==> config.mk <==
export PLATFORM = asap7
export DESIGN_NAME = fifo_rptr_ctrl
export DESIGN_NICKNAME = d
export VERILOG_FILES = /design/src/rtl/fifo_rptr_ctrl_pkg.sv /design/src/rtl/fifo_rptr_ctrl_ptr_sync.sv /design/src/rtl/fifo_rptr_ctrl.sv
export SDC_FILE = /design/constraint.sdc
export NUM_CORES = 1
export LEC_CHECK = 0
export ABC_AREA = 1
export BUFFER_PORTS_ARGS = -buffer_cell BUFx2_ASAP7_75t_R
export CAP_MARGIN = 20
export CORE_MARGIN = 1
export CORE_UTILIZATION = 41
export CORNER = BC
export CTS_CLUSTER_DIAMETER = 15
export DETAILED_ROUTE_END_ITERATION = 8
export PLACE_DENSITY = 0.7
export SYNTH_ARGS = -nofsm -noshare
export SYNTH_HDL_FRONTEND = slang
export SYNTH_HIERARCHICAL = 1
export SYNTH_MINIMUM_KEEP_SIZE = 0
export SYNTH_SLANG_ARGS = --single-unit
==> constraint.sdc <==
# times in ps, capacitances in fF
create_clock -name rclk -period 260 [get_ports rclk]
set_clock_uncertainty 5 [all_clocks]
set_input_delay 52 -clock rclk [delete_from_list [all_inputs] [get_ports rclk]]
set_output_delay 52 -clock rclk [all_outputs]
set_load 1 [all_outputs]
==> src/rtl/fifo_rptr_ctrl_pkg.sv <==
// Shared pointer types and Gray/binary helpers for the async FIFO pointer blocks.
// The helpers work on a wide vector so callers of any width up to PTR_MAX_W can zero-extend and truncate.
package fifo_rptr_ctrl_pkg;

  localparam int PTR_MAX_W      = 16;
  localparam int ADDR_WIDTH_DEF = 4;

  typedef logic [ADDR_WIDTH_DEF-1:0] ptr_t;
  typedef logic [PTR_MAX_W-1:0]      ptr_wide_t;

  function automatic ptr_wide_t bin2gray(input ptr_wide_t bin);
    return bin ^ (bin >> 1);
  endfunction

  // Zero-extended inputs keep upper bits at 0, so the prefix XOR from the MSB stays exact.
  function automatic ptr_wide_t gray2bin(input ptr_wide_t gray);
    ptr_wide_t bin;
    bin[PTR_MAX_W-1] = gray[PTR_MAX_W-1];
    for (int i = PTR_MAX_W - 2; i >= 0; i--) begin
      bin[i] = bin[i+1] ^ gray[i];
    end
    return bin;
  endfunction

endpackage

==> src/rtl/fifo_rptr_ctrl_ptr_sync.sv <==
// Multi-bit flop synchronizer for Gray pointers crossing clock domains.
// Only safe for values that change one bit at a time between source clock steps.
module ptr_sync #(
  parameter int WIDTH  = 4,
  parameter int STAGES = 2
) (
  input  logic             clk,
  input  logic             rst,
  input  logic [WIDTH-1:0] d,
  output logic [WIDTH-1:0] q
);

  logic [WIDTH-1:0] stage_q [STAGES];

  always_ff @(posedge clk or posedge rst) begin
    if (rst) begin
      for (int i = 0; i < STAGES; i++) begin
        stage_q[i] <= '0;
      end
    end else begin
      stage_q[0] <= d;
      for (int i = 1; i < STAGES; i++) begin
        stage_q[i] <= stage_q[i-1];
      end
    end
  end

  assign q = stage_q[STAGES-1];

endmodule

==> src/rtl/fifo_rptr_ctrl.sv <==
// Read-side pointer and flag controller of the async FIFO, running in the rclk domain.
// Flags are computed from next-state pointers so they update on the same edge as the pop.
module fifo_rptr_ctrl
  import fifo_rptr_ctrl_pkg::*;
#(
  parameter int ADDR_WIDTH  = 4,
  parameter int SYNC_STAGES = 2,
  parameter int AE_THRESH   = 1
) (
  input  logic                  rclk,
  input  logic                  r_rst,
  input  logic                  rinc,
  input  logic [ADDR_WIDTH-1:0] wptr,
  output logic [ADDR_WIDTH-1:0] raddr,
  output logic [ADDR_WIDTH-1:0] rptr,
  output logic                  empty,
  output logic                  almost_empty,
  output logic [ADDR_WIDTH-1:0] rcount,
  output logic                  underflow
);

  typedef logic [ADDR_WIDTH-1:0] addr_t;

  localparam addr_t AE_LIMIT = ADDR_WIDTH'(AE_THRESH);

  addr_t sync_wptr;
  addr_t sync_waddr;
  addr_t nxt_raddr;
  addr_t nxt_rptr;
  addr_t nxt_count;
  logic  do_pop;

  ptr_sync #(
    .WIDTH  (ADDR_WIDTH),
    .STAGES (SYNC_STAGES)
  ) u_wptr_sync (
    .clk (rclk),
    .rst (r_rst),
    .d   (wptr),
    .q   (sync_wptr)
  );

  assign sync_waddr = ADDR_WIDTH'(gray2bin(PTR_MAX_W'(sync_wptr)));

  // Modular subtraction keeps the occupancy right across the address wrap.
  always_comb begin
    do_pop    = rinc && !empty;
    nxt_raddr = raddr;
    if (do_pop) begin
      nxt_raddr = raddr + 1'b1;
    end
    nxt_rptr  = ADDR_WIDTH'(bin2gray(PTR_MAX_W'(nxt_raddr)));
    nxt_count = sync_waddr - nxt_raddr;
  end

  always_ff @(posedge rclk or posedge r_rst) begin
    if (r_rst) begin
      raddr        <= '0;
      rptr         <= '0;
      empty        <= 1'b1;
      almost_empty <= 1'b1;
      rcount       <= '0;
      underflow    <= 1'b0;
    end else begin
      raddr        <= nxt_raddr;
      rptr         <= nxt_rptr;
      empty        <= (nxt_raddr == sync_waddr);
      almost_empty <= (nxt_count <= AE_LIMIT);
      rcount       <= nxt_count;
      underflow    <= rinc && empty;
    end
  end

endmodule

==> run metrics, run 1 <==
Period Utilization, post-route=0.952; Core ar.=42.7 sq um; Worst slew margin=0.710; FF/Latch Area=8.34 sq um; Total Power=670 uW; WL M4=13 um; Sink Count=22; # setup viols final=0; Die H=8.64 um; status=completed; routed wl M3=131 um; Starting DRT DRC Count=21; first-pass GRT wire length=434 um; worst skew pair latency=35 ps; post-synthesis sequential area ratio=0.462; critical path arrival=264 ps; R2R Setup Slk=12 ps; routability congestion estimate=0.484; Final Max Slew Viols=0; Antenna Cells=0; Worst VDD drop=4.91 mV; wire per inst=1.12 um; drt drc=0; vias in the first global route=1009; final non-filler cell total=214; Clock Tree Buf Depth=2; worst-path fanout max=6; Cells after Synth=125; grt ovf=0; worst-margin pin slew=92.7 ps; Static Leak=10.0 nW; hpwl dp=211 um; f_max=4040 MHz; final hold violations=0; Register-to-Register Path Depth=9; layout overhead on the synthesized area=21.2%; Die Wd=8.64 um; Power Density=30600 nW/um^2; Multi-input gate area=7.48 sq um; Unique masters post-synth=20; antenna viol nets, final=0; number of max-cap violations=0; M2 Wirelength=86 um; CTS clk-pin slew, worst paths=26 ps; r2r startpoint=u_wptr_sync/q[3]$_DFF_PP0_; full die area=74.6 sq um; Yosys reg bits=22; Synth Cell Area=18.1 sq um; largest net degree at the start of global routing=15; IO Count=22; Critical Path RT=276 ps; CTS tree=done; Pre-antenna DRT Iters=2; share of cells above drive strength 1=0.313; reg-to-reg endpoint=almost_empty$_DFF_PP1_; TritonCTS buffer count=3; Yosys warnings=33; setup TNS=0 ps; critical path launch point=u_wptr_sync/q[3]$_DFF_PP0_; post-cts sizing count=0; CTS Root Cell=BUFx2; CP Launch Type=register; # nets final=176; Syn Area/Cell=0.144 sq um; Starting Density=0.423; RSZ-0062 raised after global routing=no; Buffers on Ports=21; crit path time final=248 ps; number of fill cells in the layout=222; GRT Resource Usage Total=0.0455; Site Rows=24; most common cell after layout, fill and taps aside=BUFx2; CP Class=register to register; most frequent cells in the layout=BUFx2 (24), INVx1 (23), DFFASRHQNx1 (22), TIEHIx1 (22); Post-CTS Hold Buffers=0; crit path to=almost_empty$_DFF_PP1_; post-DR vias/cell=4.63; Hold WC Path Type=input pin to register; H-tree Lvls=1; Inst Count DP=209; final WL=240 um; CP endpoint kind=register; vias after detailed routing=990
## layer usage
layer	global-route usage	share of wire
M7	0	0
M6	0	0
M5	0.0160	0.029
M4	0.0169	0.054
M3	0.0986	0.55
M2	0.0892	0.36
## flip-flops by register name (all words and copies together) (netlist names)
register             cells
u_wptr_sync/q            4
rptr                     3
u_wptr_sync/stage_q      4
almost_empty             1
empty                    1
raddr                    4
rcount                   4
underflow                1
## critical path, cell delays in order (launching register included)
cell and delay [ps]:
DFFASRHQNx1 49, INVx3 11, XOR2x2 35, XOR2x2 32, NOR2x2 9, OAI21x1 19, FAx1 36, BUFx3 18
NAND3x1 8, AOI21x1 10
## final cells by class
| type | instances | area share |
|---|---|---|
| sequential | 22 | 0.381 |
| multi-input combinational | 62 | 0.342 |
| inverter | 34 | 0.0813 |
| timing repair buffer | 23 | 0.0779 |
| tap | 48 | 0.0640 |
| tie | 22 | 0.0440 |
| clock buffer | 3 | 0.00999 |
## cells by family after synthesis
logic type / synth area share
xor gates and xnor gates: 0.0977
DFF: 0.462
adders and majority gates: 0.0113
and+or+nand+nor: 0.208
other: 0.00485
buffers and inverters: 0.119
AOI/OAI and AO/OA: 0.0969
## cells in the mapped netlist, drive strengths merged
cell type	number	area share
XOR2	10	0.089
AND2	2	0.013
AND4	1	0.0057
TIEHI	2	0.0048
INV	34	0.099
NAND3	6	0.053
NOR3	1	0.0089
NAND2	11	0.053
FA	1	0.011
DFFASRHQN	22	0.46
OR3	1	0.0048
XNOR2	1	0.0089
OAI21	9	0.058
AOI21	6	0.039
NOR2	13	0.069
BUF	5	0.020
## where the power goes
part	switching, mW	internal [mW]	leakage [nW]	total, mW
registers	0.0333	0.178	2.57	0.212
clock network	0.0356	0.0159	0.130	0.0514
logic	0.221	0.187	7.32	0.407
total	0.290	0.381	10.0	0.670
## what timing repair did
action,in CTS,in global routing
hold endpoints to repair,0,0
setup buffers,0,2
endpoints found under the setup margin,0,1
## metrics by stage
step	area (sq um)	hold WS (ps)	setup slack [ps]	utilization
after floorplan	18.9	29.3	9.26	-
after global placement	21.5	29.4	17.2	0.503
after detailed placement	21.5	29.7	9.46	0.503
after CTS	21.7	7.66	5.43	0.509
after global routing	21.9	5.36	3.71	0.513
final	21.9	8.60	12.5	0.513
## how the worst min path moves through the flow
stage          cells after the start                                to                              from  slack, ps
2_1_floorplan                      1        u_wptr_sync/q[0]$_DFF_PP0_  u_wptr_sync/stage_q[4]$_DFF_PP0_         29
3_3_place_gp                       1        u_wptr_sync/q[0]$_DFF_PP0_  u_wptr_sync/stage_q[4]$_DFF_PP0_         29
3_5_place_dp                       1        u_wptr_sync/q[0]$_DFF_PP0_  u_wptr_sync/stage_q[4]$_DFF_PP0_         30
4_1_cts                            1  u_wptr_sync/stage_q[7]$_DFF_PP0_                           wptr[3]          8
5_1_grt                            1  u_wptr_sync/stage_q[5]$_DFF_PP0_                           wptr[1]          5
6_report                           1  u_wptr_sync/stage_q[7]$_DFF_PP0_                           wptr[3]          9
No activity file was read; power rests on OpenSTA's default activity.
==> run 2: changes to the inputs <==
Settings changed: CTS_CLUSTER_DIAMETER 15 to default, RECOVER_POWER from default to 25.
==> run metrics, run 2 (synthesized netlist as in run 1, its figures left out) <==
status=completed; most frequent cells in the layout=INVx1 (24), BUFx2 (24), DFFASRHQNx1 (22), TIEHIx1 (22); Worst VDD drop=4.91 mV; antenna viol nets, final=0; Die Wd=8.64 um; CP endpoint kind=register; post-DR vias/cell=4.64; Clk pwr share=0.077; Int Pwr=381 uW; Buffers on Ports=21; routability congestion estimate=0.484; GRT Resource Usage Total=0.0455; Final Max Slew Viols=0; H-tree Lvls=1; setup TNS=0 ps; Core ar.=42.7 sq um; Hold WC Path Type=input pin to register; sw power=289 uW; placed inst area=21.5 sq um; first-pass GRT wire length=434 um; Inst Count DP=209; Critical Path RT=276 ps; Total Power=670 uW; TritonCTS buffer count=3; RSZ-0062 raised after global routing=no; switching part of the total power=0.432; final non-filler cell total=214; worst-path fanout max=6; largest net degree at the start of global routing=15; part of the power in registers=0.316; final hold violations=0; worst-margin pin slew=92.7 ps; Starting Density=0.423; hpwl dp=211 um; Pre-antenna DRT Iters=2; CP Launch Type=register; vias after detailed routing=993; critical path arrival=264 ps; routed wl M3=131 um; # setup viols final=0; Static Leak=9.99 nW; Period Utilization, post-route=0.952; drt drc=0; crit path time final=247 ps; CTS clk-pin slew, worst paths=26 ps; # nets final=176; share of cells above drive strength 1=0.307; Clock Tree Buf Depth=2; number of max-cap violations=0; Site Rows=24; Power Density=30700 nW/um^2; post-cts sizing count=0; layout overhead on the synthesized area=21.1%; WL M4=13 um; IO Count=22; CTS Root Cell=BUFx2; Starting DRT DRC Count=21; Die H=8.64 um; wire per inst=1.12 um; full die area=74.6 sq um; worst skew pair latency=35 ps; f_max=4040 MHz; CTS tree=done; CP Class=register to register; Worst slew margin=0.710; combinational share of power=0.607; grt ovf=0; vias in the first global route=1009; Sink Count=22; Antenna Cells=0; M2 Wirelength=86 um; final instance area=21.9 sq um; final WL=239 um
[run 2: changes by cell type in the layout (fill, tap and decap cells not counted)]
cell,before,now
INVx3,9,8
INVx1,23,24
[run 2: layout make-up]
type                    instances  area [sq um]
multi-input cells              62          7.48
fillers                       223          20.8
well taps                      48          1.40
tie cells                      22         0.962
repair buffers                 23          1.71
inverters                      34          1.75
clock buffers                   3         0.219
flip-flops and latches         22          8.34
[run 2: what timing repair did]
action / 4_1_cts / 5_1_grt
hold buffers: 0 / 0
endpoints found under the setup margin: 0 / 1
setup buffers: 0 / 2
[run 2: path summary, 6_finish.rpt]
path | startpoint | endpoint | slack, ps | cells after the start
max in group asynchronous | r_rst | empty$_DFF_PP1_ | 177 | 2
min in group asynchronous | r_rst | u_wptr_sync/stage_q[7]$_DFF_PP0_ | 19 | 2
worst min-delay path | wptr[3] | u_wptr_sync/stage_q[7]$_DFF_PP0_ | 9 | 1
worst max register to register | u_wptr_sync/q[3]$_DFF_PP0_ | almost_empty$_DFF_PP1_ | 13 | 9
worst max-delay path | u_wptr_sync/q[3]$_DFF_PP0_ | almost_empty$_DFF_PP1_ | 13 | 9
worst min register to register | u_wptr_sync/stage_q[5]$_DFF_PP0_ | u_wptr_sync/q[1]$_DFF_PP0_ | 30 | 1
[run 2: layer usage]
layer	part of all wire	GRT usage	up-vias
M1	-	-	417
M2	0.36	0.0892	527
M3	0.55	0.0986	38
M4	0.054	0.0169	11
M5	0.029	0.0160	0
M6	0	0	0
M7	0	0	-
[run 2: power groups by stage]
stage | Sequential (mW) | Clock, mW | Combinational (mW)
6_report | 0.212 | 0.0515 | 0.407
5_1_grt | 0.215 | 0.0563 | 0.429
4_1_cts | 0.212 | 0.0537 | 0.399
3_5_place_dp | 0.216 | 0 | 0.399
3_3_place_gp | 0.215 | 0 | 0.394
2_1_floorplan | 0.213 | 0 | 0.331
[run 2: worst max-delay path, cell delays in order (launching register included)]
cell and delay, ps:
DFFASRHQNx1 49, INVx3 11, XOR2x2 35, XOR2x2 32
NOR2x2 9, OAI21x1 19, FAx1 36, BUFx3 18
NAND3x1 8, AOI21x1 10
[run 2: through the flow]
| stage | utilization | hold WS, ps | setup slack [ps] |
|---|---|---|---|
| finish | 0.512 | 8.60 | 12.5 |
| global route | 0.512 | 5.36 | 3.71 |
| CTS | 0.509 | 7.66 | 5.43 |
| detailed placement | 0.503 | 29.7 | 9.46 |
| global placement | 0.503 | 29.4 | 17.2 |
| floorplan | - | 29.3 | 9.26 |
==> run 3: changes to the inputs <==
Settings changed: PLACE_DENSITY 0.7 to default, PLACE_DENSITY_LB_ADDON from default to 0.2, REMOVE_ABC_BUFFERS from default to 1.
==> run metrics, run 3 (synthesized netlist as in run 1, its figures left out) <==
crit path to=almost_empty$_DFF_PP1_; final WL=238 um; Critical Path RT=278 ps; Starting Density=0.423; Clk pwr share=0.105; FF/Latch Area=8.34 sq um; CP endpoint kind=register; status=completed; Slowest-stage cell, CP=DFFASRHQNx1; CTS tree=done; first-pass GRT wire length=427 um; worst skew pair latency=35 ps; Antenna Cells=0; Pre-antenna DRT Iters=2; CTS Root Cell=BUFx2; Buffers on Ports=21; CP most frequent cell=XOR2x2; grt ovf=0; CP Launch Type=register; Clock Tree Buf Depth=2; Post-CTS Hold Buffers=0; vias after detailed routing=1000; switching part of the total power=0.424; # nets final=175; Period Utilization, post-route=0.972; part of the power in registers=0.307; R2R Setup Slk=7 ps; Die H=8.64 um; most frequent cells in the layout=INVx1 (24), BUFx2 (24), DFFASRHQNx1 (22), TIEHIx1 (22); reg-to-reg endpoint=almost_empty$_DFF_PP1_; antenna viol nets, final=0; Multi-input gate area=7.48 sq um; critical path launch point=u_wptr_sync/q[3]$_DFF_PP0_; Hold WC Path Type=input pin to register; largest net degree at the start of global routing=15; vias in the first global route=1033; H-tree Lvls=1; routability congestion estimate=0.486; post-DR vias/cell=4.67; critical path's top delay family=XOR/XNOR gates; critical path depth=9; GRT Resource Usage Total=0.0442; share of cells above drive strength 1=0.307; worst-path fanout max=6; Sink Count=22; placed inst area=21.5 sq um; full die area=74.6 sq um; Worst VDD drop=4.36 mV; Worst slew margin=0.701; TritonCTS buffer count=3; Static Leak=10.1 nW; number of max-cap violations=0; Final Max Slew Viols=0; layout overhead on the synthesized area=21.6%; CP Class=register to register; # setup viols final=0; Die Wd=8.64 um; CTS clk-pin slew, worst paths=28 ps; r2r startpoint=u_wptr_sync/q[3]$_DFF_PP0_; number of fill cells in the layout=237; hpwl dp=205 um; worst-margin pin slew=95.7 ps; Power Density=31400 nW/um^2; crit-path cells=INVx3 > XOR2x2 > XOR2x2 > NOR2x2 > OAI21x1 > FAx1 > BUFx3 > NAND3x1 > AOI21x1; critical path arrival=270 ps; Starting DRT DRC Count=7; wire per inst=1.11 um; drt drc=0; final hold violations=0; Register-to-Register Path Depth=9; crit path time final=253 ps; Int Pwr=397 uW; CP max stage delay=49 ps; Final Core Density=0.514; final instance area=21.9 sq um; combinational share of power=0.588; CP Buf/Inv Count=2; Site Rows=24; Core ar.=42.7 sq um; IO Count=22; f_max=3960 MHz; sw power=293 uW
[run 3: worst min path at each step]
stage | cells after the start | end | slack [ps] | start
after floorplan | 1 | u_wptr_sync/q[0]$_DFF_PP0_ | 29 | u_wptr_sync/stage_q[4]$_DFF_PP0_
after global placement | 1 | u_wptr_sync/q[2]$_DFF_PP0_ | 30 | u_wptr_sync/stage_q[6]$_DFF_PP0_
after detailed placement | 1 | u_wptr_sync/q[3]$_DFF_PP0_ | 30 | u_wptr_sync/stage_q[7]$_DFF_PP0_
after CTS | 1 | u_wptr_sync/stage_q[6]$_DFF_PP0_ | 6 | wptr[2]
after global routing | 1 | u_wptr_sync/stage_q[5]$_DFF_PP0_ | 4 | wptr[1]
final | 1 | u_wptr_sync/stage_q[6]$_DFF_PP0_ | 7 | wptr[2]
[run 3: routing by layer]
metal | vias to the layer above | wire, um | part of all wire | GRT usage
M4 | 13 | 12 | 0.050 | 0.0180
M6 | 0 | 0 | 0 | 0
M2 | 542 | 88 | 0.37 | 0.0787
M3 | 29 | 125 | 0.53 | 0.0965
M7 | - | 0 | 0 | 0
M5 | 0 | 11 | 0.046 | 0.0217
M1 | 416 | - | - | -
[run 3: cell type report]
| class | count | area share |
|---|---|---|
| tie | 22 | 0.0439 |
| sequential | 22 | 0.380 |
| timing repair buffer | 22 | 0.0738 |
| clock buffer | 4 | 0.0179 |
| tap | 48 | 0.0638 |
| multi-input combinational | 62 | 0.341 |
| inverter | 34 | 0.0797 |
[run 3: through the flow]
step	hold slack [ps]	setup WS (ps)	total power [mW]	cells	setup TNS (ps)
floorplan	29.3	21.8	0.540	140	0
global placement	29.6	15.7	0.612	209	0
detailed placement	29.7	8.21	0.615	209	0
CTS	6.04	3.12	0.686	213	0
global route	3.75	-0.0361	0.718	214	-0.0361
finish	7.11	7.40	0.689	214	0
[run 3: power groups by stage]
stage	Sequential (mW)	Clock (mW)	Combinational, mW
final	0.212	0.0722	0.405
after global routing	0.214	0.0778	0.426
after CTS	0.213	0.0746	0.399
after detailed placement	0.216	0	0.399
after global placement	0.216	0	0.396
after floorplan	0.213	0	0.326
[run 3: what timing repair did]
action,in CTS,in global routing
setup endpoints to repair,0,1
resized for setup,0,0
setup buffers,0,1
